## config.mk

```make
export PLATFORM = asap7
export DESIGN_NAME = spi_mem_master
export DESIGN_NICKNAME = d
export VERILOG_FILES = /design/src/rtl/spi_mem_master.sv
export SDC_FILE = /design/constraint.sdc
export NUM_CORES = 1
export LEC_CHECK = 0
export BUFFER_PORTS_ARGS = -buffer_cell BUFx2_ASAP7_75t_R
export CAP_MARGIN = 20
export CORE_MARGIN = 2
export CORE_UTILIZATION = 39
export CORNER = BC
export DETAILED_ROUTE_END_ITERATION = 8
export MAX_ROUTING_LAYER = M5
export SLEW_MARGIN = 25
export SYNTH_ARGS = -nofsm -noshare
export SYNTH_HDL_FRONTEND = slang
export SYNTH_SLANG_ARGS = --single-unit
```

## constraint.sdc

```tcl
# times in ps, capacitances in fF
create_clock -name clk -period 320 [get_ports clk]
set_input_delay 48 -clock clk [delete_from_list [all_inputs] [get_ports clk]]
set_output_delay 48 -clock clk [all_outputs]
set_load 2 [all_outputs]
```

## src/rtl/spi_mem_master.sv

```systemverilog
// spi_mem_master: SPI master that sends {write,addr} then len data bytes to SPIMemory, LSB first.
// Define SPI_MEM_MASTER_ABORT_EN to add the abort input.
module spi_mem_master #(
  parameter int CLK_DIV    = 4,
  parameter int ADDR_WIDTH = 15,
  parameter int DATA_WIDTH = 8
) (
  input  logic                  clk,
  input  logic                  _reset,
  input  logic                  start,
  input  logic                  write,
  input  logic [ADDR_WIDTH-1:0] addr,
  input  logic [7:0]            len,
  input  logic [DATA_WIDTH-1:0] tx_data,
  input  logic                  tx_valid,
  output logic                  tx_ready,
  output logic [DATA_WIDTH-1:0] rx_data,
  output logic                  rx_valid,
  output logic                  busy,
  output logic                  done,
  output logic                  _select,
  output logic                  sck,
  output logic                  mosi,
`ifdef SPI_MEM_MASTER_ABORT_EN
  input  logic                  abort,
`endif
  input  logic                  miso
);
  localparam int BW = $clog2(DATA_WIDTH);
  typedef enum logic [2:0] {IDLE, SETUP, CMD0, CMD1, DATA, HOLD, DONE} state_t;
  state_t state, nxt;
  logic [7:0] cnt, left;
  logic [BW-1:0] bitn;
  logic [DATA_WIDTH-1:0] sh, rs, ld_val;
  logic [ADDR_WIDTH:0] cmd;
  logic wt, stop, half_end, shifting, rise, fall, byte_end, go, to_data, ld, last_rise;
  assign half_end = cnt == 8'(CLK_DIV - 1);
  assign shifting = (state == CMD0 || state == CMD1 || state == DATA) && !wt;
  assign rise = shifting && half_end && !sck;
  assign fall = shifting && half_end && sck;
  assign byte_end = fall && bitn == BW'(DATA_WIDTH - 1);
  assign go = state == IDLE && start;
  assign last_rise = rise && bitn == BW'(DATA_WIDTH - 1) && state == DATA && !cmd[ADDR_WIDTH];
`ifdef SPI_MEM_MASTER_ABORT_EN
  logic ab;
  assign stop = ab || (abort && state == DATA);
  always_ff @(posedge clk or negedge _reset)
    if (!_reset) ab <= 1'b0;
    else ab <= go ? 1'b0 : stop;
`else
  assign stop = 1'b0;
`endif
  always_ff @(posedge clk or negedge _reset)
    if (!_reset) state <= IDLE;
    else state <= nxt;
  always_comb begin
    nxt = state;
    unique case (state)
      IDLE:    nxt = start ? SETUP : IDLE;
      SETUP:   nxt = half_end ? CMD0 : SETUP;
      CMD0:    nxt = byte_end ? CMD1 : CMD0;
      CMD1:    nxt = byte_end ? (left == 8'd0 ? HOLD : DATA) : CMD1;
      DATA:    nxt = byte_end && (left == 8'd1 || stop) ? HOLD : DATA;
      HOLD:    nxt = half_end ? DONE : HOLD;
      default: nxt = IDLE;
    endcase
    busy = state != IDLE && state != DONE;
    _select = !busy;
    done = state == DONE;
    mosi = sh[0];
    to_data = byte_end && nxt == DATA;
    tx_ready = ((to_data && cmd[ADDR_WIDTH]) || wt) && tx_valid;
    ld = (state == SETUP && half_end) || byte_end || tx_ready;
    ld_val = state == SETUP ? cmd[DATA_WIDTH-1:0] :
             state == CMD0  ? cmd[2*DATA_WIDTH-1:DATA_WIDTH] :
             tx_ready       ? tx_data : '0;
  end
  // a stalled write parks with sck low and the divider frozen until tx_valid
  always_ff @(posedge clk or negedge _reset)
    if (!_reset) begin
      cnt <= '0;
      left <= '0;
      bitn <= '0;
      sh <= '0;
      rs <= '0;
      cmd <= '0;
      wt <= 1'b0;
      sck <= 1'b0;
      rx_data <= '0;
      rx_valid <= 1'b0;
    end else begin
      cnt <= (half_end || state == IDLE || wt) ? 8'd0 : cnt + 8'd1;
      cmd <= go ? {write, addr} : cmd;
      left <= go ? len : (state == DATA && byte_end) ? left - 8'd1 : left;
      bitn <= go ? '0 : fall ? bitn + BW'(1) : bitn;
      sck <= rise ? 1'b1 : fall ? 1'b0 : sck;
      sh <= ld ? ld_val : fall ? sh >> 1 : sh;
      rs <= rise ? {miso, rs[DATA_WIDTH-1:1]} : rs;
      rx_valid <= last_rise;
      rx_data <= last_rise ? {miso, rs[DATA_WIDTH-1:1]} : rx_data;
      wt <= go ? 1'b0 : (to_data && cmd[ADDR_WIDTH]) ? !tx_valid : wt && !tx_valid;
    end
endmodule

```

==> flow_metrics.env, run 1 <==
export IMPL_nFillCells=694
export IMPL_grt_util_all_layers_pct=6.803
export IMPL_tritoncts="done"
export IMPL_first_global_vias=3147
export IMPL_antenna_cells_inserted=0
export IMPL_startpoint_type="register"
export IMPL_globalRoute_totalOverflow=0
export IMPL_synth_distinct_cells=38
export IMPL_effective_utilization_at_floorplan_pct=40.13
export IMPL_report_final_setup_viol=0
export IMPL_synth_avg_cell_area_um2=0.1479
export IMPL_cap_violations=0
export IMPL_drt_first_pass_iters=4
export IMPL_timing_critical_path_to_type="output port"
export IMPL_setup_ws_ps=8.614
export IMPL_worst_ep_required_time_ps=272
export IMPL_yosys_reg_bits=64
export IMPL_routed_wirelength_um=982
export IMPL_p_leak_nw=30.07
export IMPL_maxClockFrequency_ghz=3.211
export IMPL_buffer_ports_inserted=51
export IMPL_ys_warn_count=1
export IMPL_clk_pin_slew_ps=15
export IMPL_core_region_area_um2=124.9
export IMPL_critPathKind="register to output port"
export IMPL_die_width_um=15.34
export IMPL_yosysTopAreaCell="DFFASRHQNx1"
export IMPL_period_minus_slack_ps=311.4
export IMPL_grt_start_max_net_pins=34
export IMPL_cp_buffers_inverters=1
export IMPL_critical_path_slowest_cell="DFFASRHQNx1"
export IMPL_placement_setup_worst_slack_ps=42.76
export IMPL_postSynthCellCount=339
export IMPL_hold_buf_count_cts=0
export IMPL_path_max_fanout=9
export IMPL_setup_tns_final_ps=0
export IMPL_clock_buffers_created_by_tritoncts=9
export IMPL_drive_gt1_share_pct=33.76
export IMPL_syn2layout_area_growth_pct=20.18
export IMPL_critPathMostFrequentCell="OR4x1"
export IMPL_drtAntennaViolNets=0
export IMPL_post_synth_top_area_fraction_pct=48.39
export IMPL_critical_path_data_arrival_time_ps=263
export IMPL_skew_ps=2.356
export IMPL_depth_of_the_cts_h_tree=3
export IMPL_critical_path_max_stage_delay_ps=55
export IMPL_status="completed"
export IMPL_max_vdd_ir_drop_mv=6.420
export IMPL_grt_pass1_wl_um=1537
export IMPL_final_period_utilization_pct=97.31
export IMPL_slew_limit_headroom_pct=63.36
export IMPL_finalHoldViolations=0
export IMPL_clk_insertion_delay_late_ps=45
export IMPL_power_per_cell_area_mw_per_mm2=20020
export IMPL_rsz0062_at_grt="false"
export IMPL_fin_util_pct=48.23
export IMPL_synth_top_cells_by_area="DFFASRHQNx1 (48%), AND3x1 (5.8%), AND2x2 (5.6%)"
export IMPL_maxSlewViolCount=0
export IMPL_top_level_ports=52
export IMPL_tightestPinTransition_ps=117.2
export IMPL_rows=41
export IMPL_cts_root_to_sink_buffers=2
export IMPL_share_of_synthesized_area_occupied_by_flip_flops_and_latches_pct=48.39
export IMPL_synthesis_area_um2=50.14
export IMPL_worstHoldPathType="input pin to register"
export IMPL_design_die_area_um2=235.3
export IMPL_cts_root_buf="BUFx4"
export IMPL_first_iter_violations=119
export IMPL_vias=3478
export IMPL_die_height_um=15.34
export IMPL_cp_top_family="simple AND/OR/NAND/NOR gates"
export IMPL_finalPower_w=0.001206
export IMPL_place_congestion=0.6185
export IMPL_timing_critical_path_cells="OR4x1 -> OR2x2 -> OA211x2 -> OR4x1 -> OAI22x1 -> BUFx2"
export IMPL_num_nets_final=498
export IMPL_place_detailed_hpwl_um=746.5
export IMPL_wl_per_cell_um=1.795
export IMPL_vias_per_std_cell=6.358
export IMPL_drc_viols=0
export IMPL_postCtsResizedCells=0
export IMPL_cts_sinks=64
## cells in the final DEF, fill, tap and decap left out, types with 2 or more instances in the layout
cell type    instances
OAI21x1              2
AOI21x1             13
BUFx8                2
INVx1               35
OR4x1                4
AND3x1              33
NOR3x1               3
AND4x1               5
BUFx4                9
AO21x1              27
NAND2x1             19
XNOR2x2             11
AND2x2              32
TIEHIx1             64
OR3x1               16
XOR2x2               2
BUFx2               55
OR2x2                7
DFFASRHQNx1         64
AND5x1               5
OA211x2             10
NOR2x1               6
AO221x1              7
OA21x2              11
BUFx3                9
## per-stage QoR
stage | std cells | hold WS (ps) | area (um2)
6_report | 547 | 13.24 | 60.26
5_1_grt | 547 | 9.727 | 60.26
4_1_cts | 544 | 11.81 | 60.00
3_5_place_dp | 526 | 41.73 | 58.17
3_3_place_gp | 526 | 41.87 | 58.17
2_1_floorplan | 402 | 31.10 | 52.90
## power breakdown
part	switching, W	internal (W)	leakage, nW
combinational	0.000203	0.000245	21.7
sequential	0.000106	0.000441	7.20
clock	0.0000998	0.000111	1.16
## layer usage
layer / up-vias / GRT usage [%] / wire length, um
M4: 33 / 3.014 / 113
M2: 1901 / 11.15 / 386
M3: 199 / 9.495 / 441
M5: 0 / 2.135 / 41
M7: - / - / 0
M1: 1345 / - / -
M6: 0 / - / 0
## worst register-to-register path: stages, from the launching register on
cell	delay, ps
DFFASRHQNx1	51
AND4x1	25
AND4x2	35
BUFx3	18
BUFx3	18
AND3x4	25
NAND2x2	14
OR5x1	43
INVx3	23
AND2x2	21
AO21x1	11
## state kept, by name (all words and copies together), names as in the netlist
| name | count |
|---|---|
| sck | 1 |
| cmd | 16 |
| state | 3 |
| cnt | 8 |
| rx_valid | 1 |
| sh | 8 |
| wt | 1 |
| rs | 7 |
| rx_data | 8 |
| bitn | 3 |
| left | 8 |
## timing repair
item,CTS,global route
setup buffers,3,3
gates cloned,0,0
pin swaps,0,0
setup endpoints to repair,1,1
## cells in the mapped netlist (all sizes together)
| master | n |
|---|---|
| OR4 | 4 |
| AO221 | 7 |
| OA211 | 10 |
| AOI211 | 1 |
| AO32 | 1 |
| AOI21 | 13 |
| BUF | 13 |
| XNOR2 | 11 |
| AND2 | 32 |
| OR5 | 1 |
| NAND2 | 20 |
| NOR2 | 6 |
| AO21 | 27 |
| NOR3 | 3 |
| OAI21 | 2 |
| TIEHI | 1 |
| OAI22 | 1 |
| OA22 | 1 |
| AND3 | 35 |
| INV | 38 |
| AND4 | 6 |
| OR2 | 7 |
| DFFASRHQN | 64 |
| OR3 | 16 |
| AND5 | 5 |
| XOR2 | 2 |
| OA21 | 11 |
| AOI221 | 1 |
## cells by family after synthesis
logic type                count (synthesis)  share of synthesized area, %
AOI/OAI and AO/OA                        75                         16.37
xor gates and xnor gates                 13                         4.158
and+or+nand+nor                         135                         25.04
other                                     1                       0.08723
DFF                                      64                         48.39
buffers and inverters                    51                         5.961
## path summary, 6_finish.rpt
check | startpoint | end | slack [ps] | cells after the start
worst max-delay path | bitn[0]$_DFFE_PN0P_ | tx_ready | 9 | 6
worst min-delay path | tx_valid | wt$_DFF_PN0_ | 13 | 2
worst max register to register | cnt[3]$_DFF_PN0_ | rx_data[7]$_DFFE_PN0P_ | 23 | 10
worst min register to register | rs[1]$_DFFE_PN0P_ | rs[1]$_DFFE_PN0P_ | 42 | 1
max in group asynchronous | _reset | cmd[15]$_DFFE_PN0P_ | 243 | 2
min in group asynchronous | _reset | cnt[7]$_DFF_PN0_ | 14 | 1
## final cells by class
| cell class | instances | area [um2] | share of cell area [%] |
|---|---|---|---|
| clock buffers | 15 | 1.560 | 2.589 |
| inverters | 38 | 1.750 | 2.903 |
| multi-input cells | 223 | 22.85 | 37.91 |
| flip-flops and latches | 64 | 24.26 | 40.26 |
| well taps | 82 | 2.391 | 3.968 |
| tie cells | 64 | 2.799 | 4.646 |
| repair buffers | 61 | 4.651 | 7.718 |
Power figures use the tool's default switching activity.
==> run 2: changes to the inputs <==
Settings changed: CORE_UTILIZATION 39 to 55, PLACE_DENSITY from default to 0.78.
==> flow_metrics.env, run 2 (same netlist as run 1, synthesis figures left out) <==
export IMPL_reg2reg_slack_ps=19
export IMPL_cp_top_family="simple AND/OR/NAND/NOR gates"
export IMPL_design_die_area_um2=183.5
export IMPL_multi_input_area_um2=22.85
export IMPL_timing_critical_path_cells="OR4x1 -> OR2x2 -> OA211x2 -> OR4x1 -> OAI22x1 -> BUFx2"
export IMPL_placed_cells_incl_taps=511
export IMPL_syn2layout_area_growth_pct=18.61
export IMPL_drtAntennaViolNets=0
export IMPL_maxSlewViolCount=0
export IMPL_p_leak_nw=29.69
export IMPL_worstHoldPathType="input pin to register"
export IMPL_globalRoute_totalOverflow=0
export IMPL_vias=3453
export IMPL_critical_path_slowest_cell="DFFASRHQNx1"
export IMPL_min_delay_worst_endpoint="wt$_DFF_PN0_"
export IMPL_setup_ws_ps=13.07
export IMPL_drt_first_pass_iters=4
export IMPL_top_level_ports=52
export IMPL_core_region_area_um2=86.75
export IMPL_slew_limit_headroom_pct=33.69
export IMPL_rows=34
export IMPL_cts_sinks=64
export IMPL_drive_gt1_share_pct=33.62
export IMPL_most_common_layout_cells="DFFASRHQNx1 (64), TIEHIx1 (64), BUFx2 (61), INVx1 (35), AND3x1 (33)"
export IMPL_cts_root_buf="BUFx2"
export IMPL_cts_root_to_sink_buffers=2
export IMPL_grt_pass1_wl_um=1534
export IMPL_finalPower_w=0.001181
export IMPL_setup_tns_final_ps=0
export IMPL_fin_util_pct=68.55
export IMPL_layout_area_seq_um2=24.26
export IMPL_clk_pin_slew_ps=25
export IMPL_first_global_vias=3315
export IMPL_hold_buf_count_cts=0
export IMPL_buffer_ports_inserted=51
export IMPL_tritoncts="done"
export IMPL_wl_per_cell_um=1.754
export IMPL_drc_viols=0
export IMPL_critical_path_max_stage_delay_ps=53
export IMPL_maxClockFrequency_ghz=3.258
export IMPL_grt_start_max_net_pins=65
export IMPL_final_period_utilization_pct=95.92
export IMPL_nFillCells=478
export IMPL_antenna_cells_inserted=0
export IMPL_critical_path_data_arrival_time_ps=259
export IMPL_vias_per_std_cell=6.491
export IMPL_worstHoldPathCells=2
export IMPL_finalHoldViolations=0
export IMPL_place_congestion=0.6020
export IMPL_cap_violations=0
export IMPL_path_max_fanout=9
export IMPL_clock_buffers_created_by_tritoncts=9
export IMPL_postCtsResizedCells=0
export IMPL_rsz0062_at_grt="false"
export IMPL_power_per_cell_area_mw_per_mm2=19860
export IMPL_tightestPinTransition_ps=212.2
export IMPL_routed_wirelength_um=933
export IMPL_critPathMostFrequentCell="OR4x1"
export IMPL_skew_ps=4.217
export IMPL_hp_start="tx_valid"
export IMPL_die_width_um=13.55
export IMPL_critPathLaunch="bitn[0]$_DFFE_PN0P_"
export IMPL_period_minus_slack_ps=306.9
export IMPL_largest_reg_flops=16
export IMPL_worst_ep_required_time_ps=272
export IMPL_regToRegEndpoint="rx_data[7]$_DFFE_PN0P_"
export IMPL_timing_critical_path_to_type="output port"
export IMPL_critPathKind="register to output port"
export IMPL_max_vdd_ir_drop_mv=4.705
export IMPL_place_detailed_hpwl_um=723.5
export IMPL_cp_buffers_inverters=1
export IMPL_final_std_cells_w_o_fill=532
export IMPL_first_iter_violations=113
export IMPL_num_nets_final=496
export IMPL_r2r_start="cnt[3]$_DFF_PN0_"
export IMPL_report_final_setup_viol=0
export IMPL_clk_insertion_delay_late_ps=46
export IMPL_depth_of_the_cts_h_tree=3
export IMPL_die_height_um=13.55
export IMPL_status="completed"
export IMPL_effective_utilization_at_floorplan_pct=57.80
export IMPL_worst_r2r_cell_count=10
export IMPL_placement_setup_worst_slack_ps=42.64
export IMPL_startpoint_type="register"
export IMPL_grt_util_all_layers_pct=8.440
export IMPL_top_register="cmd"
==> run 2: changes by cell type in the layout (fill, tap and decap cells not counted), sizes merged <==
cell	before	now
BUF	76	71
INV	38	42
==> run 2: repair_timing <==
| item | in CTS | in global routing |
|---|---|---|
| setup buffers | 2 | 3 |
| cloned | 0 | 0 |
| endpoints found under the setup margin | 1 | 1 |
==> run 2: where the power goes <==
part / switching [W] / internal (W) / total, W
Combinational: 0.000203 / 0.000243 / 0.000445
Sequential: 0.000107 / 0.000440 / 0.000547
Clock: 0.000112 / 0.0000771 / 0.000189
==> run 2: layout make-up <==
type	count	share of cell area (%)
clock buffer	12	1.814
tap	68	3.334
multi-input combinational	223	38.42
sequential	64	40.79
timing repair buffer	59	7.428
tie	64	4.707
clock inverter	4	0.5639
inverter	38	2.942
==> run 2: worst reg2reg max path, delay by kind of cell, from the launching register on <==
kind | cells | stage delay, ps
AND/OR/NAND/NOR | 6 | 163
buffers and inverters | 3 | 62
flip-flops | 1 | 52
AO/OA/AOI/OAI | 1 | 11
==> run 2: worst max-delay path by stage <==
stage / end / slack [ps] / cells after the start
6_report: tx_ready / 13 / 6
3_5_place_dp: rx_data[7]$_DFFE_PN0P_ / 43 / 8
2_1_floorplan: rx_data[0]$_DFFE_PN0P_ / 69 / 9
4_1_cts: tx_ready / 4 / 6
5_1_grt: tx_ready / 4 / 5
3_3_place_gp: rx_data[7]$_DFFE_PN0P_ / 48 / 8
==> run 2: metal layers <==
layer / track usage, % / wire (um) / vias to the layer above / part of all wire, %
M1: - / - / 1342 / -
M2: 13.54 / 328 / 1868 / 35
M3: 12.38 / 443 / 207 / 47
M4: 3.167 / 117 / 36 / 13
M5: 2.773 / 43 / 0 / 4.6
M6: - / 0 / 0 / 0
M7: - / 0 / - / 0
==> run 2: stage by stage <==
stage | cell area (um2) | hold WS [ps]
6_report | 59.47 | 9.647
4_1_cts | 59.21 | 8.863
2_1_floorplan | 52.90 | 31.10
3_3_place_gp | 57.62 | 41.58
5_1_grt | 59.47 | 6.721
3_5_place_dp | 57.62 | 43.80
==> run 3: changes to the inputs <==
Settings changed: CORE_MARGIN 2 to 1, CORE_UTILIZATION 55 to 40, PLACE_DENSITY 0.78 to default.
==> flow_metrics.env, run 3 (same netlist as run 1, synthesis figures left out) <==
export IMPL_die_height_um=13.20
export IMPL_effective_utilization_at_floorplan_pct=40.72
export IMPL_vias_per_std_cell=6.354
export IMPL_r2r_start="cnt[3]$_DFF_PN0_"
export IMPL_m2_length_um=397
export IMPL_place_congestion=0.5985
export IMPL_placed_cells_incl_taps=526
export IMPL_tritoncts="done"
export IMPL_routed_wirelength_um=934
export IMPL_hold_slack_ps=12.48
export IMPL_top_register="cmd"
export IMPL_report_final_setup_viol=0
export IMPL_reg2reg_slack_ps=42
export IMPL_buffer_ports_inserted=51
export IMPL_critPathKind="register to output port"
export IMPL_drc_viols=0
export IMPL_m4WireLength_um=66
export IMPL_setup_ws_ps=8.592
export IMPL_design_die_area_um2=174.1
export IMPL_fin_util_pct=49.11
export IMPL_depth_of_the_cts_h_tree=3
export IMPL_final_std_cells_w_o_fill=548
export IMPL_timing_critical_path_to_type="output port"
export IMPL_drt_first_pass_iters=4
export IMPL_skew_ps=2.848
export IMPL_placement_setup_worst_slack_ps=42.43
export IMPL_wl_per_cell_um=1.704
export IMPL_cts_root_buf="BUFx4"
export IMPL_vias=3482
export IMPL_clock_buffers_created_by_tritoncts=9
export IMPL_worst_ep_required_time_ps=272
export IMPL_status="completed"
export IMPL_tightestPinTransition_ps=112.0
export IMPL_final_period_utilization_pct=97.31
export IMPL_critical_path_data_arrival_time_ps=263
export IMPL_rows=41
export IMPL_cts_sinks=64
export IMPL_slew_limit_headroom_pct=65.00
export IMPL_first_iter_violations=86
export IMPL_setup_tns_final_ps=0
export IMPL_grt_util_all_layers_pct=9.000
export IMPL_place_detailed_hpwl_um=702.3
export IMPL_globalRoute_totalOverflow=0
export IMPL_largest_reg_flops=16
export IMPL_clk_insertion_delay_late_ps=46
export IMPL_cts_root_to_sink_buffers=2
export IMPL_p_leak_nw=30.36
export IMPL_die_width_um=13.20
export IMPL_maxSlewViolCount=0
export IMPL_critPathLaunch="bitn[0]$_DFFE_PN0P_"
export IMPL_power_per_cell_area_mw_per_mm2=20210
export IMPL_worst_r2r_cell_count=9
export IMPL_drive_gt1_share_pct=33.91
export IMPL_regToRegEndpoint="rx_data[7]$_DFFE_PN0P_"
export IMPL_worstHoldPathType="input pin to register"
export IMPL_startpoint_type="register"
export IMPL_num_nets_final=498
export IMPL_period_minus_slack_ps=311.4
export IMPL_cap_violations=0
export IMPL_rsz0062_at_grt="false"
export IMPL_most_common_layout_cells="DFFASRHQNx1 (64), TIEHIx1 (64), BUFx2 (52), INVx1 (35), AND3x1 (33)"
export IMPL_m3_wl_um=444
export IMPL_first_global_vias=3259
export IMPL_core_region_area_um2=123.1
export IMPL_antenna_cells_inserted=0
export IMPL_postCtsResizedCells=0
export IMPL_maxClockFrequency_ghz=3.211
export IMPL_grt_pass1_wl_um=1581
export IMPL_finalHoldViolations=0
export IMPL_max_vdd_ir_drop_mv=6.780
export IMPL_grt_start_max_net_pins=35
export IMPL_top_level_ports=52
export IMPL_path_max_fanout=9
export IMPL_clk_pin_slew_ps=17
export IMPL_syn2layout_area_growth_pct=20.62
export IMPL_worst_setup_path_end="tx_ready"
export IMPL_drtAntennaViolNets=0
[run 3: cell count changes in the layout (fill, tap and decap cells not counted)]
cell	delta
INVx4	+1
BUFx6f	+2
INVx5	-1
BUFx2	-9
BUFx8	-1
BUFx12	+1
BUFx4	+9
[run 3: worst max-delay path, stage by stage (launching register included)]
cell	delay (ps)
DFFASRHQNx1	54
OR4x1	38
OR2x2	22
OA211x2	22
OR4x1	27
OAI22x1	27
BUFx2	23
[run 3: per-layer routing]
metal  share of wire (%)  up-vias  global-route usage, %
M6                     0        0                      -
M2                    43     1938                  16.90
M5                   2.7        0                  2.507
M4                   7.1       31                  1.966
M7                     0        -                      -
M3                    48      167                  12.73
M1                     -     1346                      -
[run 3: power breakdown]
group / internal, W / leakage [nW] / switching (W) / total, W
clock: 0.000113 / 1.34 / 0.000114 / 0.000226
combinational: 0.000246 / 21.8 / 0.000202 / 0.000448
sequential: 0.000441 / 7.20 / 0.000107 / 0.000548
[run 3: layout make-up]
class / count / area, um2
clock inverter: 4 / 0.3208
inverter: 38 / 1.750
timing repair buffer: 61 / 4.709
tap: 82 / 2.391
fill: 656 / 62.66
sequential: 64 / 24.26
multi-input combinational: 223 / 22.85
tie: 64 / 2.799
clock buffer: 12 / 1.400
[run 3: metrics by stage]
stage	power [W]	area [um2]
2_1_floorplan	0.0009322	52.90
3_3_place_gp	0.0009814	58.17
3_5_place_dp	0.0009870	58.17
4_1_cts	0.001217	60.22
5_1_grt	0.001268	60.48
6_report	0.001222	60.48
[run 3: worst min path at each step]
stage | end | start | depth (start not counted) | slack (ps)
detailed placement | rs[1]$_DFFE_PN0P_ | rs[1]$_DFFE_PN0P_ | 1 | 42
finish | wt$_DFF_PN0_ | tx_valid | 2 | 12
global route | wt$_DFF_PN0_ | tx_valid | 2 | 9
floorplan | bitn[0]$_DFFE_PN0P_ | _reset | 0 | 31
CTS | wt$_DFF_PN0_ | tx_valid | 2 | 11
global placement | rs[1]$_DFFE_PN0P_ | rs[1]$_DFFE_PN0P_ | 1 | 42
[run 3: timing repair]
| item | in CTS | in global routing |
|---|---|---|
| setup buffers | 3 | 3 |
| endpoints found under the hold margin | 0 | 0 |
| hold buffers | 0 | 0 |
| setup endpoints to repair | 1 | 1 |
